`src/rtl/ram_arb_pkg.sv`:
```
// Shared constants and helpers for the scratch-RAM access arbiter.
// Packed client buses hold client i at bits [i*W +: W].
package ram_arb_pkg;

    localparam int RAM_RD_LATENCY = 2;

    function automatic int clog2(input int value);
        int r;
        r = 0;
        while ((1 << r) < value) r++;
        return r;
    endfunction

    // Width of a client index; a single client still gets a 1-bit ID.
    function automatic int id_width(input int n);
        return (clog2(n) < 1) ? 1 : clog2(n);
    endfunction

    function automatic int slice_lsb(input int idx, input int width);
        return idx * width;
    endfunction

endpackage

```
`src/rtl/rr_arbiter.sv`:
```
// Round-robin arbiter: the client after the last one granted gets top priority.
// The pointer only moves when the parent confirms the grant was used.
module rr_arbiter
    import ram_arb_pkg::*;
#(
    parameter int N = 4
) (
    input  logic         clk,
    input  logic         reset,
    input  logic [N-1:0] req,
    input  logic         advance,
    output logic [N-1:0] gnt
);

    localparam int PW = id_width(N);

    logic [PW-1:0] ptr;
    logic [PW-1:0] win_idx;
    logic [PW-1:0] idx;
    logic [PW:0]   sum;
    logic          found;

    always_comb begin
        gnt     = '0;
        win_idx = '0;
        found   = 1'b0;
        sum     = '0;
        idx     = '0;
        for (int k = 0; k < N; k++) begin
            sum = {1'b0, ptr} + (PW+1)'(k);
            if (sum >= (PW+1)'(N)) sum = sum - (PW+1)'(N);
            idx = sum[PW-1:0];
            if (!found && req[idx]) begin
                found    = 1'b1;
                gnt[idx] = 1'b1;
                win_idx  = idx;
            end
        end
    end

    always_ff @(posedge clk or negedge reset) begin
        if (!reset) begin
            ptr <= '0;
        end else if (advance && found) begin
            ptr <= (win_idx == PW'(N-1)) ? '0 : win_idx + 1'b1;
        end
    end

endmodule

```
`src/rtl/ram_access_arbiter.sv`:
```
// Shares one 1R/1W scratch RAM between NUM_RD readers and NUM_WR writers and
// returns read data tagged with the requester ID, aligned to the RAM latency.
module ram_access_arbiter
    import ram_arb_pkg::*;
#(
    parameter int NUM_RD     = 4,
    parameter int NUM_WR     = 2,
    parameter int DATA_WIDTH = 16,
    parameter int ADDR_WIDTH = 16,
    parameter int RD_ID_W    = id_width(NUM_RD)
) (
    input  logic                         clk,
    input  logic                         reset,
    input  logic [NUM_RD-1:0]            rd_req,
    input  logic [NUM_RD*ADDR_WIDTH-1:0] rd_addr,
    output logic [NUM_RD-1:0]            rd_gnt,
    input  logic [NUM_WR-1:0]            wr_req,
    input  logic [NUM_WR*ADDR_WIDTH-1:0] wr_addr,
    input  logic [NUM_WR*DATA_WIDTH-1:0] wr_data,
    output logic [NUM_WR-1:0]            wr_gnt,
    output logic                         rd_resp_valid,
    output logic [RD_ID_W-1:0]           rd_resp_id,
    output logic [DATA_WIDTH-1:0]        rd_resp_data,
    output logic                         ram_read_req,
    output logic [ADDR_WIDTH-1:0]        ram_read_addr,
    input  logic [DATA_WIDTH-1:0]        ram_read_data,
    output logic                         ram_write_req,
    output logic [ADDR_WIDTH-1:0]        ram_write_addr,
    output logic [DATA_WIDTH-1:0]        ram_write_data
);

    // Reset asserts asynchronously but releases on a clock edge.
    logic [1:0] rst_sync;
    logic       rst_int_n;

    always_ff @(posedge clk or negedge reset) begin
        if (!reset) rst_sync <= 2'b00;
        else        rst_sync <= {rst_sync[0], 1'b1};
    end
    assign rst_int_n = rst_sync[1];

    logic [NUM_RD-1:0]     rd_cand;
    logic [NUM_WR-1:0]     wr_cand;
    logic [ADDR_WIDTH-1:0] rd_cand_addr;
    logic [RD_ID_W-1:0]    rd_cand_id;
    logic [ADDR_WIDTH-1:0] wr_sel_addr;
    logic [DATA_WIDTH-1:0] wr_sel_data;
    logic                  hazard;
    logic                  rd_fire;
    logic                  wr_fire;

    rr_arbiter #(.N(NUM_RD)) u_rd_arb (
        .clk     (clk),
        .reset   (rst_int_n),
        .req     (rd_req),
        .advance (rd_fire),
        .gnt     (rd_cand)
    );

    rr_arbiter #(.N(NUM_WR)) u_wr_arb (
        .clk     (clk),
        .reset   (rst_int_n),
        .req     (wr_req),
        .advance (wr_fire),
        .gnt     (wr_cand)
    );

    always_comb begin
        rd_cand_addr = '0;
        rd_cand_id   = '0;
        for (int i = 0; i < NUM_RD; i++) begin
            if (rd_cand[i]) begin
                rd_cand_addr = rd_cand_addr | rd_addr[slice_lsb(i, ADDR_WIDTH) +: ADDR_WIDTH];
                rd_cand_id   = RD_ID_W'(i);
            end
        end
    end

    always_comb begin
        wr_sel_addr = '0;
        wr_sel_data = '0;
        for (int j = 0; j < NUM_WR; j++) begin
            if (wr_cand[j]) begin
                wr_sel_addr = wr_sel_addr | wr_addr[slice_lsb(j, ADDR_WIDTH) +: ADDR_WIDTH];
                wr_sel_data = wr_sel_data | wr_data[slice_lsb(j, DATA_WIDTH) +: DATA_WIDTH];
            end
        end
    end

    // A same-cycle read of the address being written would see stale data,
    // so the read waits one cycle and its pointer stays put.
    assign hazard  = (|rd_cand) && (|wr_cand) && (rd_cand_addr == wr_sel_addr);
    assign rd_gnt  = hazard ? '0 : rd_cand;
    assign wr_gnt  = wr_cand;
    assign rd_fire = |rd_gnt;
    assign wr_fire = |wr_gnt;

    assign ram_read_req   = rd_fire;
    assign ram_read_addr  = hazard ? '0 : rd_cand_addr;
    assign ram_write_req  = wr_fire;
    assign ram_write_addr = wr_sel_addr;
    assign ram_write_data = wr_sel_data;

    logic [RAM_RD_LATENCY-1:0]              pipe_vld;
    logic [RAM_RD_LATENCY-1:0][RD_ID_W-1:0] pipe_id;

    always_ff @(posedge clk or negedge rst_int_n) begin
        if (!rst_int_n) begin
            pipe_vld <= '0;
            pipe_id  <= '0;
        end else begin
            pipe_vld[0] <= rd_fire;
            pipe_id[0]  <= rd_cand_id;
            for (int k = 1; k < RAM_RD_LATENCY; k++) begin
                pipe_vld[k] <= pipe_vld[k-1];
                pipe_id[k]  <= pipe_id[k-1];
            end
        end
    end

    assign rd_resp_valid = pipe_vld[RAM_RD_LATENCY-1];
    assign rd_resp_id    = pipe_id[RAM_RD_LATENCY-1];
    assign rd_resp_data  = ram_read_data;

endmodule
```
`config.mk`:
```
export PLATFORM = asap7
export DESIGN_NAME = ram_access_arbiter
export DESIGN_NICKNAME = d
export VERILOG_FILES = /design/src/rtl/ram_arb_pkg.sv /design/src/rtl/rr_arbiter.sv /design/src/rtl/ram_access_arbiter.sv
export SDC_FILE = /design/constraint.sdc
export NUM_CORES = 1
export LEC_CHECK = 0
export BUFFER_PORTS_ARGS = -buffer_cell BUFx2_ASAP7_75t_R
export CAP_MARGIN = 5
export CORE_AREA = 1.2 1.2 11.5 11.7
export CORNER = BC
export CTS_BUF_LIST = BUFx4_ASAP7_75t_R BUFx8_ASAP7_75t_R
export CTS_CLUSTER_DIAMETER = 15
export DETAILED_ROUTE_END_ITERATION = 8
export DIE_AREA = 0 0 12.7 12.9
export PLACE_DENSITY = 0.71
export SYNTH_ARGS = -nofsm -noshare
export SYNTH_HDL_FRONTEND = slang
export SYNTH_SLANG_ARGS = --single-unit
```
`constraint.sdc`:
```
# times in ps, capacitances in fF
create_clock -name clk -period 610 [get_ports clk]
set_input_delay 183 -clock clk [delete_from_list [all_inputs] [get_ports clk]]
set_output_delay 183 -clock clk [all_outputs]
set_load 2 [all_outputs]
```
Yosys cells after proc, flatten, opt, wreduce, memory -nomap -nowiden
Cells that the tools add are included.
{"block": "totals", "out_inout_bits": 75, "wordCells": 131, "inputBits": 152, "ff_bits": 11}
{"block": "classes", "n_lt_le_gt_ge": 18, "bitwise": 9, "reduce_logical": 21, "add_sub_neg": 12, "muxes": 63, "eq_ne": 2}
{"cell": "2-to-1 mux 16 bit", "count": 9}
{"cell": "bitwise OR 16 bit", "count": 5}
{"cell": "2-to-1 mux 1 bit", "count": 26}
{"cell": "2-to-1 mux 2 bit", "count": 13}
{"cell": "2-to-1 mux 4 bit", "count": 5}
{"cell": "== test 16 bit", "count": 1}
{"cell": "logical AND 1 bit", "count": 14}
{"cell": "< comparator 2 x 3 -> 1 bit, second input constant", "count": 4}
{"cell": "bitwise OR 4 bit", "count": 3}
{"cell": "greater-or-equal comparator 3 bit, second input constant", "count": 3}
{"cell": "binary-select mux 1 bit (select 2 bit)", "count": 4}
{"cell": "demux 1 bit (select 2 bit)", "count": 4}
{"cell": "greater-or-equal comparator 2 x 1 -> 1 bit, second input constant", "count": 4}
{"cell": "OR reduction 4 bit", "count": 2}
{"cell": "subtractor 2 x 1 -> 2 bit, second input constant", "count": 4}
{"cell": "adder 2 x 2 -> 3 bit, second input constant", "count": 2}
{"cell": "zero test 1 bit", "count": 4}
{"cell": "< comparator 1 x 2 -> 1 bit, second input constant", "count": 2}
{"cell": "adder 2 x 1 -> 3 bit, second input constant", "count": 1}
{"cell": "greater-or-equal comparator 2 x 3 -> 1 bit, second input constant", "count": 1}
{"cell": "adder 1 x 1 -> 2 bit, second input constant", "count": 1}
{"cell": "adder 2 x 1 -> 2 bit, second input constant", "count": 1}
{"cell": "demux 1 bit (select 1 bit)", "count": 2}
{"cell": "== test 2 bit, second input constant", "count": 1}
{"cell": "other kinds (7)", "count": 9}

Longest topological paths before layout
Gate-level depths: netlist of run 1.
{"block": "depth", "depth_word": 26, "mapped_depth": 13, "mapped_depth_nobuf": 9}

Hierarchy
Synthesis of run 1 repeated with hierarchy kept, for this count alone.
{"block": "unflattened", "cells_unflattened": 252, "hier_area_um2": 32.557}
{"module": "ram_access_arbiter", "area_per_inst_um2": 27.177, "seq_area_each_um2": 3.033, "instances": 1, "cells_each": 207}
{"module": "rr_arbiter at u_rd_arb", "area_per_inst_um2": 4.403, "seq_area_each_um2": 0.758, "instances": 1, "cells_each": 37}
{"module": "rr_arbiter at u_wr_arb", "area_per_inst_um2": 0.977, "seq_area_each_um2": 0.379, "instances": 1, "cells_each": 8}

Worst setup path after synthesis of run 1
Ideal clock, no wire load.
{"block": "synth_path", "path_kind": "input -> output", "start": "input rd_req[2]", "end": "output ram_read_addr[12]", "t_arrival_ps": 415.1, "path_buffers": 3, "setup_slack_ps": 11.9, "t_required_ps": 427.0, "cell_stages": 12, "path_cell_list": "BUFx6f > AOI211x1 > OA31x2 > BUFx6f > NAND2x1 > AND4x2 > OR2x2 > AND5x2 > AND5x2 > NAND2x1 > BUFx3 > AND2x2"}
{"block": "synth_between", "elab_chain_len": 22, "elab_cells_between_ends": 36, "cone_classes": "eq/ne (1); mux (20); bitwise (6); reduce/logical (9)"}
{"item": "start, declared", "line_no": "ram_access_arbiter.sv:14", "text": "input logic [NUM_RD-1:0] rd_req,"}
{"item": "binary-select mux 1 bit (select 2 bit)", "line_no": "rr_arbiter.sv:33", "text": "if (!found && req[idx]) begin"}
{"item": "2-to-1 mux 1 bit (not written as such)", "line_no": "rr_arbiter.sv:33"}
{"item": "2-to-1 mux 1 bit", "line_no": "rr_arbiter.sv:33"}
{"item": "zero test 1 bit", "line_no": "rr_arbiter.sv:33"}
{"item": "logical AND 1 bit", "line_no": "rr_arbiter.sv:33"}
{"item": "2-to-1 mux 1 bit", "line_no": "rr_arbiter.sv:33"}
{"item": "zero test 1 bit", "line_no": "rr_arbiter.sv:33"}
{"item": "logical AND 1 bit", "line_no": "rr_arbiter.sv:33"}
{"item": "[... 6 more ...]"}
{"item": "2-to-1 mux 16 bit", "line_no": "ram_access_arbiter.sv:72", "text": "if (rd_cand[i]) begin"}
{"item": "bitwise OR 16 bit", "line_no": "ram_access_arbiter.sv:73", "text": "rd_cand_addr = rd_cand_addr | rd_addr[slice_lsb(i, ADDR_WIDTH) +: ADDR_WIDTH];"}
{"item": "2-to-1 mux 16 bit", "line_no": "ram_access_arbiter.sv:72"}
{"item": "bitwise OR 16 bit", "line_no": "ram_access_arbiter.sv:73"}
{"item": "2-to-1 mux 16 bit", "line_no": "ram_access_arbiter.sv:72"}
{"item": "== test 16 bit", "line_no": "ram_access_arbiter.sv:92", "text": "assign hazard = (|rd_cand) && (|wr_cand) && (rd_cand_addr == wr_sel_addr);"}
{"item": "logical AND 1 bit", "line_no": "ram_access_arbiter.sv:92"}
{"item": "2-to-1 mux 16 bit (*)", "line_no": "ram_access_arbiter.sv:99", "text": "assign ram_read_addr = hazard ? '0 : rd_cand_addr;"}
{"item": "end, declared", "line_no": "ram_access_arbiter.sv:25", "text": "output logic [ADDR_WIDTH-1:0] ram_read_addr,"}
Mark *: on every way between the ends. The rest lies on a longest branch, timed or not. The select of a mux whose other input is x is not followed.

Worst setup path in the final report of run 1
{"block": "layout_path", "start": "input rd_req[2]", "end": "output ram_read_addr[2]"}
The elaborated chain is that of the path after synthesis.

==> impl_metrics.yaml, run 1 <==
layout:
  seqCellArea_um2: 4.17
  drive_above_1_share: 0.681
  final_util: 0.560
  multi_input_area_um2: 26.5
  diodes: 0
  stdcell_count: 615
  synthToLayoutAreaGrowth_pct: 61.7
  fillers: 564
  nets: 692
logic_synthesis:
  synth_area_leaders: "DFFASRHQNx1, AO32x1, BUFx2"
  syn_inst: 306
  dominantRegCellSynth: "DFFASRHQNx1"
  yosys-top-cells-count: "BUFx2, NAND2x1, AO32x1"
  yosysTopAreaCell: "DFFASRHQNx1"
  yosysWarnings: 1
  synth_top_area_frac: 0.115
  syn_area_per_cell_um2: 0.118
  synthMostInstantiatedCell: "BUFx2"
  async_flop_share: 1.00
  synth-seq-cells: 11
  seq_area_frac_synth: 0.115
  syn_area_um2: 36.2
  yosysUniqueCellTypes: 43
power_and_ir_drop:
  clock_power_share: 0.057
  p_leak_nw: 37.5
  pwr-share-comb: 0.833
  power.internal_uw: 247
  vdd_ir_drop_max_uv: 2240
  p_seq_frac: 0.110
  p_switching_uw: 174
  sw_frac_of_total: 0.413
  powerDensity_nw_per_um2: 7190
clock_network:
  cts.clk_slew.worst_paths_ps: 11
  clk_latency_ps: 35
  tritoncts: "done"
  cts-buffers-inserted: 3
  htreeDepth: 1
  clock_sinks: 11
  clockBufferDepth: 2
  root_buffer: "BUFx4"
outcome:
  status: "finished with violations"
  violations: "setup timing"
grt:
  grt_pass1_wl_mm: 2.04
  grt_pass1_vias: 4034
  grt_usage: 0.0948
  grt_overflow_total: 0
  grt_start_max_net_pins: 21
detailed_routing:
  drt-wirelength-per-cell_um: 2.30
  drt-initial-drc-count: 61
  drtAntennaViolNets: 0
  drcViolationCount: 0
  routed_wl_mm: 1.42
  vias: 4253
  viasPerCell: 6.92
  dr.pass1.iters: 3
sta:
  setup_slack_ps: -4.49
  period_minus_slack_ps: 614
  fmax_ghz: 1.63
  skew_ps: 0.944
  hold_viol_final: 0
  slew_headroom: 0.643
  rsz0062_at_grt: "yes"
  setup_tns_ps: -38.7
  worst_slew_pin_slew_ps: 114
  fin_crit_sh: 1.01
  setup_viol: 18
  final_max_slew_viol_count: 0
critical_path:
  startpoint_type: "input pin"
  crit_type: "input pin to output port"
  cp_data_required_time_ps: 427
  r2r_slack_ps: 246
  rr_worst_depth: 12
  worstSetupEndpointType: "output port"
  worstPathArrival_ps: 431
  r2r_end: "u_rd_arb.ptr[1]$_DFFE_PN0P_"
  worstPathMaxFanout: 7
  rr_startpoint: "u_rd_arb.ptr[0]$_DFFE_PN0P_"
min_path:
  hp-start: "pipe_id[1]$_DFF_PN0_"
  min_to: "rd_resp_id[1]$_DFF_PN0_"
  min_delay_path_depth: 1
  hp-class: "flop to flop"
place:
  numPortBuffers: 194
  place_hpwl_mm: 1.16
  gp_congestion: 0.550
  placed_cells: 583
  pre_cts_ws_ps: -21.9
floorplan:
  die_h_um: 12.9
  core_um2: 105
  die_area_um2: 164
  ios: 227
  fp-row-count: 38
  start_util: 0.346
  die_w_um: 12.7
job:
  maxCapViolCount: 0
[stage by stage]
stage | area, um2 | hold slack (ps) | total power, mW
6_report | 58.6 | 30.6 | 0.421
3_5_place_dp | 53.0 | 31.1 | 0.339
4_1_cts | 56.1 | 30.5 | 0.389
2_1_floorplan | 36.7 | 30.8 | 0.263
5_1_grt | 58.6 | 31.9 | 0.436
3_3_place_gp | 53.0 | 31.1 | 0.337
[final cells by class]
cell class / instances / share of cell area
tie: 12 / 0.00896
multi-input combinational: 213 / 0.452
inverter: 25 / 0.0194
sequential: 11 / 0.0712
clock buffer: 4 / 0.00697
timing repair buffer: 274 / 0.404
tap: 76 / 0.0378
[flip-flops by register name (all words and copies together), names as in the netlist]
| name | cells |
|---|---|
| rst_sync | 2 |
| u_wr_arb.ptr | 1 |
| pipe_vld | 2 |
| u_rd_arb.ptr | 2 |
| rd_resp_id | 2 |
| pipe_id | 2 |
[cell usage in the layout, fill, tap and decap left out, types with 5 or more instances in the layout]
cell type | netlist | layout
BUFx6f | 13 | 25
AND2x2 | 21 | 12
AO32x1 | 26 | 26
DFFASRHQNx1 | 11 | 11
OR2x2 | 9 | 9
AOI21x1 | 10 | 10
INVx1 | 24 | 24
AO21x1 | 14 | 12
AND2x4 | 0 | 9
AOI22x1 | 18 | 18
NAND2x1 | 30 | 25
NAND2x2 | 0 | 5
BUFx3 | 6 | 73
OA211x2 | 9 | 9
BUFx2 | 37 | 171
TIEHIx1 | 1 | 12
OA21x2 | 9 | 10
AOI211x1 | 5 | 5
OAI21x1 | 5 | 5
AO221x2 | 6 | 6
[worst max-delay path by stage]
stage / endpoint / startpoint / slack, ps / depth (start not counted)
global placement: rd_gnt[2] / rd_req[0] / -20 / 13
floorplan: ram_read_addr[12] / rd_req[2] / 12 / 12
CTS: ram_read_req / rd_req[1] / 0.2 / 13
finish: ram_read_addr[2] / rd_req[2] / -4 / 13
detailed placement: ram_read_addr[2] / rd_req[0] / -22 / 12
global route: ram_read_req / rd_req[2] / -10 / 13
[critical path, cell delays in order]
cell and delay, ps:
BUFx12f 10, OAI21x1 8, OA211x2 34, BUFx6f 17, BUFx6f 15, AO22x2 22, OR3x4 33, AND5x2 19
AND5x2 22, NAND2x2 15, BUFx6f 18, OA21x2 17, BUFx3 13
[layer usage]
layer | global-route usage | up-vias | wire length (um)
M1 | - | 1586 | -
M2 | 0.202 | 2155 | 454
M3 | 0.184 | 395 | 628
M4 | 0.0457 | 113 | 233
M5 | 0.0311 | 4 | 100
M6 | 0.000752 | 0 | 1
M7 | 0 | - | 0
[power by group through the flow]
stage | clock network, mW | registers (mW) | logic (mW)
after global routing | 0.0252 | 0.0472 | 0.363
final | 0.0238 | 0.0465 | 0.351
after floorplan | 0 | 0.0368 | 0.226
after CTS | 0.0241 | 0.0464 | 0.318
after detailed placement | 0 | 0.0461 | 0.293
after global placement | 0 | 0.0459 | 0.291
[repair_timing]
| action | in CTS | in global routing |
|---|---|---|
| pin swaps | 17 | 23 |
| gates resized for setup | 38 | 36 |
| gates cloned | 2 | 0 |
| hold endpoints to repair | 0 | 0 |
| setup endpoints to repair | 21 | 19 |
| setup buffers | 16 | 11 |
| hold buffers | 0 | 0 |
[cell families (layout without fill, tap and decap cells)]
logic type	count (synthesis)	after routing	share of synthesized area
flip-flops	11	11	0.115
buffers and inverters	82	303	0.180
AND/OR/NAND/NOR	85	85	0.238
AO/OA/AOI/OAI	125	126	0.456
XOR/XNOR	2	2	0.00926
other	1	12	0.00121
Note: power is estimated with default switching activity, not from simulation.
==> inputs of run 2 (changes only) <==
--- a/config.mk
+++ b/config.mk
@@ -7,13 +7,13 @@
 export LEC_CHECK = 0
 export BUFFER_PORTS_ARGS = -buffer_cell BUFx2_ASAP7_75t_R
 export CAP_MARGIN = 5
-export CORE_AREA = 1.2 1.2 11.5 11.7
+export CORE_AREA = 1.2 1.2 10.9 11.1
 export CORNER = BC
 export CTS_BUF_LIST = BUFx4_ASAP7_75t_R BUFx8_ASAP7_75t_R
 export CTS_CLUSTER_DIAMETER = 15
 export DETAILED_ROUTE_END_ITERATION = 8
-export DIE_AREA = 0 0 12.7 12.9
-export PLACE_DENSITY = 0.71
+export DIE_AREA = 0 0 12.1 12.3
+export PLACE_DENSITY = 0.78
 export SYNTH_ARGS = -nofsm -noshare
 export SYNTH_HDL_FRONTEND = slang
 export SYNTH_SLANG_ARGS = --single-unit
==> impl_metrics.yaml, run 2 (synthesis gave the netlist of run 1 again) <==
outcome:
  status: "finished with violations"
  violations: "setup timing"
detailed_routing:
  drt-wirelength-per-cell_um: 2.36
  m3_length_um: 618
  drtAntennaViolNets: 0
  routed-wl-m4_um: 230
  viasPerCell: 7.17
  drt-initial-drc-count: 75
  m2_length_um: 457
  dr.pass1.iters: 4
  drcViolationCount: 0
  vias: 4254
  routed_wl_mm: 1.40
grt:
  grt_pass1_vias: 4019
  grt_usage: 0.106
  grt_pass1_wl_mm: 2.04
  grt_start_max_net_pins: 28
  grt_overflow_total: 0
layout:
  layout_common_cells: "BUFx2, BUFx3, NAND2x1"
  drive_above_1_share: 0.660
  synthToLayoutAreaGrowth_pct: 54.4
  fillers: 496
  stdcell_count: 593
  final_util: 0.599
  diodes: 0
  final_common_cell: "BUFx2"
  nets: 674
critical_path:
  cp_data_required_time_ps: 427
  worstSetupEndpointType: "output port"
  cpMaxStageDelayCell: "AND5x2"
  worstPathMaxFanout: 13
  crit_chain: "BUFx4f -> OR2x2 -> AOI21x1 -> OA21x2 -> BUFx3 -> AOI22x1 -> NAND3x1 -> AND5x1 -> AND5x2 -> NAND2x2 -> BUFx3 -> OA31x2 -> BUFx3"
  startpoint_type: "input pin"
  crit_top_cell: "BUFx3"
  worstPathArrival_ps: 436
  crit_type: "input pin to output port"
  critPathMaxStageDelay_ps: 34
place:
  numPortBuffers: 194
  placed_cells: 580
  place_hpwl_mm: 1.16
  pre_cts_ws_ps: -19.5
  gp_congestion: 0.594
floorplan:
  die_area_um2: 149
  start_util: 0.388
  fp-row-count: 36
  ios: 227
  die_h_um: 12.3
  core_um2: 93.4
  die_w_um: 12.1
clock_network:
  cts-buffers-inserted: 3
  htreeDepth: 1
  clk_latency_ps: 36
  tritoncts: "done"
  cts.clk_slew.worst_paths_ps: 11
  clockBufferDepth: 2
  clock_sinks: 11
  root_buffer: "BUFx4"
job:
  maxCapViolCount: 0
power_and_ir_drop:
  powerDensity_nw_per_um2: 7120
  vdd_ir_drop_max_uv: 1870
  p_leak_nw: 34.7
sta:
  setup_viol: 16
  rsz0062_at_grt: "yes"
  slew_headroom: 0.685
  skew_ps: 1.20
  fin_crit_sh: 1.01
  setup_slack_ps: -9.10
  fmax_ghz: 1.62
  period_minus_slack_ps: 619
  worst_slew_pin_slew_ps: 101
  hold_viol_final: 0
  final_max_slew_viol_count: 0
min_path:
  hp-class: "flop to flop"
[run 2: changes by cell type in the layout (fill, tap and decap cells not counted), sizes merged]
cell and delta:
BUF -20, OA21 +1, OA31 +1
[run 2: timing repair]
action | 4_1_cts | 5_1_grt
hold buffers | 0 | 0
gates cloned | 3 | 0
resized for setup | 28 | 26
setup buffers | 5 | 1
setup endpoints to repair | 21 | 20
pin swaps | 13 | 4
[run 2: layout make-up]
type	count	area, um2	share of cell area
clock buffer	4	0.408	0.00730
inverter	25	1.14	0.0203
timing repair buffer	254	21.2	0.379
tap	72	2.10	0.0375
sequential	11	4.17	0.0745
multi-input combinational	215	26.4	0.472
tie	12	0.525	0.00938
[run 2: worst paths after layout]
kind / cells past startpoint / slack, ps / from / endpoint
worst max-delay path: 13 / -9 / rd_req[0] / ram_read_addr[6]
worst min-delay path: 1 / 31 / pipe_vld[0]$_DFF_PN0_ / pipe_vld[1]$_DFF_PN0_
worst max register to register: 13 / 240 / u_rd_arb.ptr[0]$_DFFE_PN0P_ / u_rd_arb.ptr[1]$_DFFE_PN0P_
worst min register to register: 1 / 31 / pipe_vld[0]$_DFF_PN0_ / pipe_vld[1]$_DFF_PN0_
max in group asynchronous: 1 / 461 / reset / rst_sync[1]$_DFF_PN0_
min in group asynchronous: 1 / 39 / rst_sync[1]$_DFF_PN0_ / pipe_vld[1]$_DFF_PN0_
[run 2: critical path: cells and delay by family]
| kind | cells | cell delay, ps |
|---|---|---|
| buffers and inverters | 4 | 63 |
| and+or+nand+nor | 5 | 112 |
| AOI/OAI and AO/OA | 4 | 73 |
[run 2: power by group]
part | leakage [nW] | internal [mW] | switching, mW
Combinational | 33.1 | 0.178 | 0.150
Sequential | 1.30 | 0.0337 | 0.0118
Clock | 0.304 | 0.0155 | 0.00886
Total | 34.7 | 0.228 | 0.170
[run 2: stage by stage]
step | TNS, ps | hold slack [ps] | instance area [um2] | total power, mW
3_5_place_dp | -303 | 31.2 | 52.7 | 0.343
2_1_floorplan | 0 | 30.8 | 36.7 | 0.263
6_report | -78.1 | 30.6 | 55.9 | 0.398
3_3_place_gp | -309 | 31.0 | 52.7 | 0.340
4_1_cts | -16.5 | 31.1 | 55.0 | 0.383
5_1_grt | -168 | 32.1 | 55.9 | 0.411
[run 2: routing by layer]
layer,up-vias,share of wire,global-route usage
M1,1555,-,-
M7,-,0,0
M6,0,0.00071,0.00167
M2,2187,0.33,0.221
M4,103,0.16,0.0434
M3,399,0.44,0.214
M5,10,0.067,0.0364
==> inputs of run 3 (changes only) <==
--- a/config.mk
+++ b/config.mk
@@ -14,6 +14,7 @@
 export DETAILED_ROUTE_END_ITERATION = 8
 export DIE_AREA = 0 0 12.1 12.3
 export PLACE_DENSITY = 0.78
+export SETUP_SLACK_MARGIN = 2.0
 export SYNTH_ARGS = -nofsm -noshare
 export SYNTH_HDL_FRONTEND = slang
 export SYNTH_SLANG_ARGS = --single-unit
==> constraint.sdc (replaced) <==
# times in ps, capacitances in fF
create_clock -name clk -period 570 [get_ports clk]
set_input_delay 114 -clock clk [delete_from_list [all_inputs] [get_ports clk]]
set_output_delay 114 -clock clk [all_outputs]
set_load 2 [all_outputs]
==> impl_metrics.yaml, run 3 (synthesis gave the netlist of run 1 again) <==
sta:
  fin_crit_sh: 0.949
  worst_slew_pin_slew_ps: 101
  setup_viol: 0
  fmax_ghz: 1.85
  setup_slack_ps: 28.8
  hold_viol_final: 0
  setup_tns_ps: 0
  final_max_slew_viol_count: 0
  period_minus_slack_ps: 541
  slew_headroom: 0.683
  holdWs_ps: 30.4
  rsz0062_at_grt: "no"
  skew_ps: 1.06
min_path:
  min_delay_path_depth: 1
  hp-class: "flop to flop"
  min_to: "rd_resp_id[0]$_DFF_PN0_"
  hp-start: "pipe_id[0]$_DFF_PN0_"
detailed_routing:
  drtAntennaViolNets: 0
  vias: 3873
  viasPerCell: 7.24
  drt-wirelength-per-cell_um: 2.37
  drt-initial-drc-count: 117
  drcViolationCount: 0
  dr.pass1.iters: 4
  routed_wl_mm: 1.27
layout:
  postLayoutCellArea_um2: 48.4
  stdcell_count: 535
  diodes: 0
  final_common_cell: "BUFx2"
  layout_common_cells: "BUFx2, NAND2x1, AO32x1"
  synthToLayoutAreaGrowth_pct: 33.6
  drive_above_1_share: 0.609
  nets: 616
  final_util: 0.518
critical_path:
  worstPathArrival_ps: 427
  cpMaxStageDelayCell: "OA211x2"
  rr_startpoint: "u_rd_arb.ptr[0]$_DFFE_PN0P_"
  critPathTopFamily: "simple AND/OR/NAND/NOR gates"
  r2r_end: "u_rd_arb.ptr[1]$_DFFE_PN0P_"
  critPathMaxStageDelay_ps: 57
  r2r_slack_ps: 196
  crit_type: "input pin to output port"
  worstPathMaxFanout: 22
  worstSetupEndpointType: "output port"
  startpoint_type: "input pin"
  cp_data_required_time_ps: 456
  rr_worst_depth: 10
  crit_buf_inv: 2
  crit_chain: "BUFx2 -> OAI21x1 -> OA211x2 -> AND2x2 -> OR4x2 -> AOI21x1 -> AND4x1 -> AND2x2 -> NAND2x1 -> OA31x2 -> BUFx2"
power_and_ir_drop:
  vdd_ir_drop_max_uv: 1920
  pwr-share-comb: 0.788
  p_switching_uw: 162
  p_seq_frac: 0.139
  powerDensity_nw_per_um2: 7260
  sw_frac_of_total: 0.462
  p_total_uw: 352
  p_leak_nw: 26.8
  clock_power_share: 0.073
  power.internal_uw: 189
floorplan:
  die_area_um2: 149
  ios: 227
  start_util: 0.388
  core_um2: 93.4
  die_w_um: 12.1
  fp-row-count: 36
  die_h_um: 12.3
clock_network:
  tritoncts: "done"
  root_buffer: "BUFx4"
  cts.clk_slew.worst_paths_ps: 11
  ctsResizeCount: 0
  clockBufferDepth: 2
  ctsHoldBuffers: 0
  cts_setup_buffers: 0
  clock_sinks: 11
  htreeDepth: 1
  clk_latency_ps: 35
  cts-buffers-inserted: 3
grt:
  use_m4: 0.0413
  grt_start_max_net_pins: 31
  grt_pass1_vias: 3570
  grt-busiest-layer: "M2"
  grt_util_m3: 0.181
  gr-usage-m2: 0.217
  grt_usage: 0.0970
  grt_overflow_total: 0
  grt_pass1_wl_mm: 1.87
place:
  pre_cts_ws_ps: 31.4
  gp_congestion: 0.600
  postPlaceCellArea_um2: 48.0
  placed_cells: 531
  place_hpwl_mm: 1.10
  numPortBuffers: 194
outcome:
  status: "finished clean"
job:
  maxCapViolCount: 0
run 3: changes by cell type in the layout (fill, tap and decap cells not counted):
cell	delta
AO21x2	-2
BUFx3	-48
AND2x2	+6
NAND2x1	+2
OA21x2	-2
AO21x1	+2
NAND2x2	-2
BUFx12f	-2
BUFx4f	-3
BUFx6f	-19
OA31x2	-1
AND2x4	-6
BUFx2	+17
run 3: area by class of cell:
cell class                 instances  area [um2]
tie                               12       0.525
fill                             498        45.0
clock buffer                       4       0.408
sequential                        11        4.17
multi-input combinational        212        25.5
timing repair buffer             199        14.6
inverter                          25        1.14
tap                               72        2.10
run 3: worst max path at each step:
stage	from	end	slack [ps]	cells after the start
floorplan	rd_req[2]	ram_read_addr[12]	110	12
global placement	rd_req[1]	ram_read_addr[6]	36	11
detailed placement	rd_req[2]	ram_read_addr[6]	31	11
CTS	rd_req[2]	ram_read_addr[6]	31	11
global route	rd_req[1]	ram_read_addr[6]	19	11
finish	rd_req[2]	ram_read_addr[6]	29	11
run 3: layer usage:
| layer | vias up | wire length, um | share of wire |
|---|---|---|---|
| M7 | - | 0 | 0 |
| M6 | 0 | 1 | 0.00079 |
| M5 | 10 | 87 | 0.069 |
| M4 | 94 | 197 | 0.16 |
| M3 | 396 | 532 | 0.42 |
| M2 | 1940 | 448 | 0.35 |
| M1 | 1433 | - | - |
run 3: power by group through the flow:
stage / clock network, mW / logic [mW] / registers [mW]
4_1_cts: 0.0261 / 0.278 / 0.0488
3_5_place_dp: 0 / 0.277 / 0.0492
6_report: 0.0257 / 0.277 / 0.0489
3_3_place_gp: 0 / 0.275 / 0.0491
5_1_grt: 0.0270 / 0.289 / 0.0496
2_1_floorplan: 0 / 0.242 / 0.0394
run 3: worst reg2reg max path, stage delays in order (launching register included):
cell and delay (ps):
DFFASRHQNx1 81, AOI211x1 37, OA31x2 48, NAND2x1 18, AND4x2 32, OR2x2 17
AND5x2 29, AND5x2 43, BUFx3 25, AOI211x1 16, AOI21x1 13
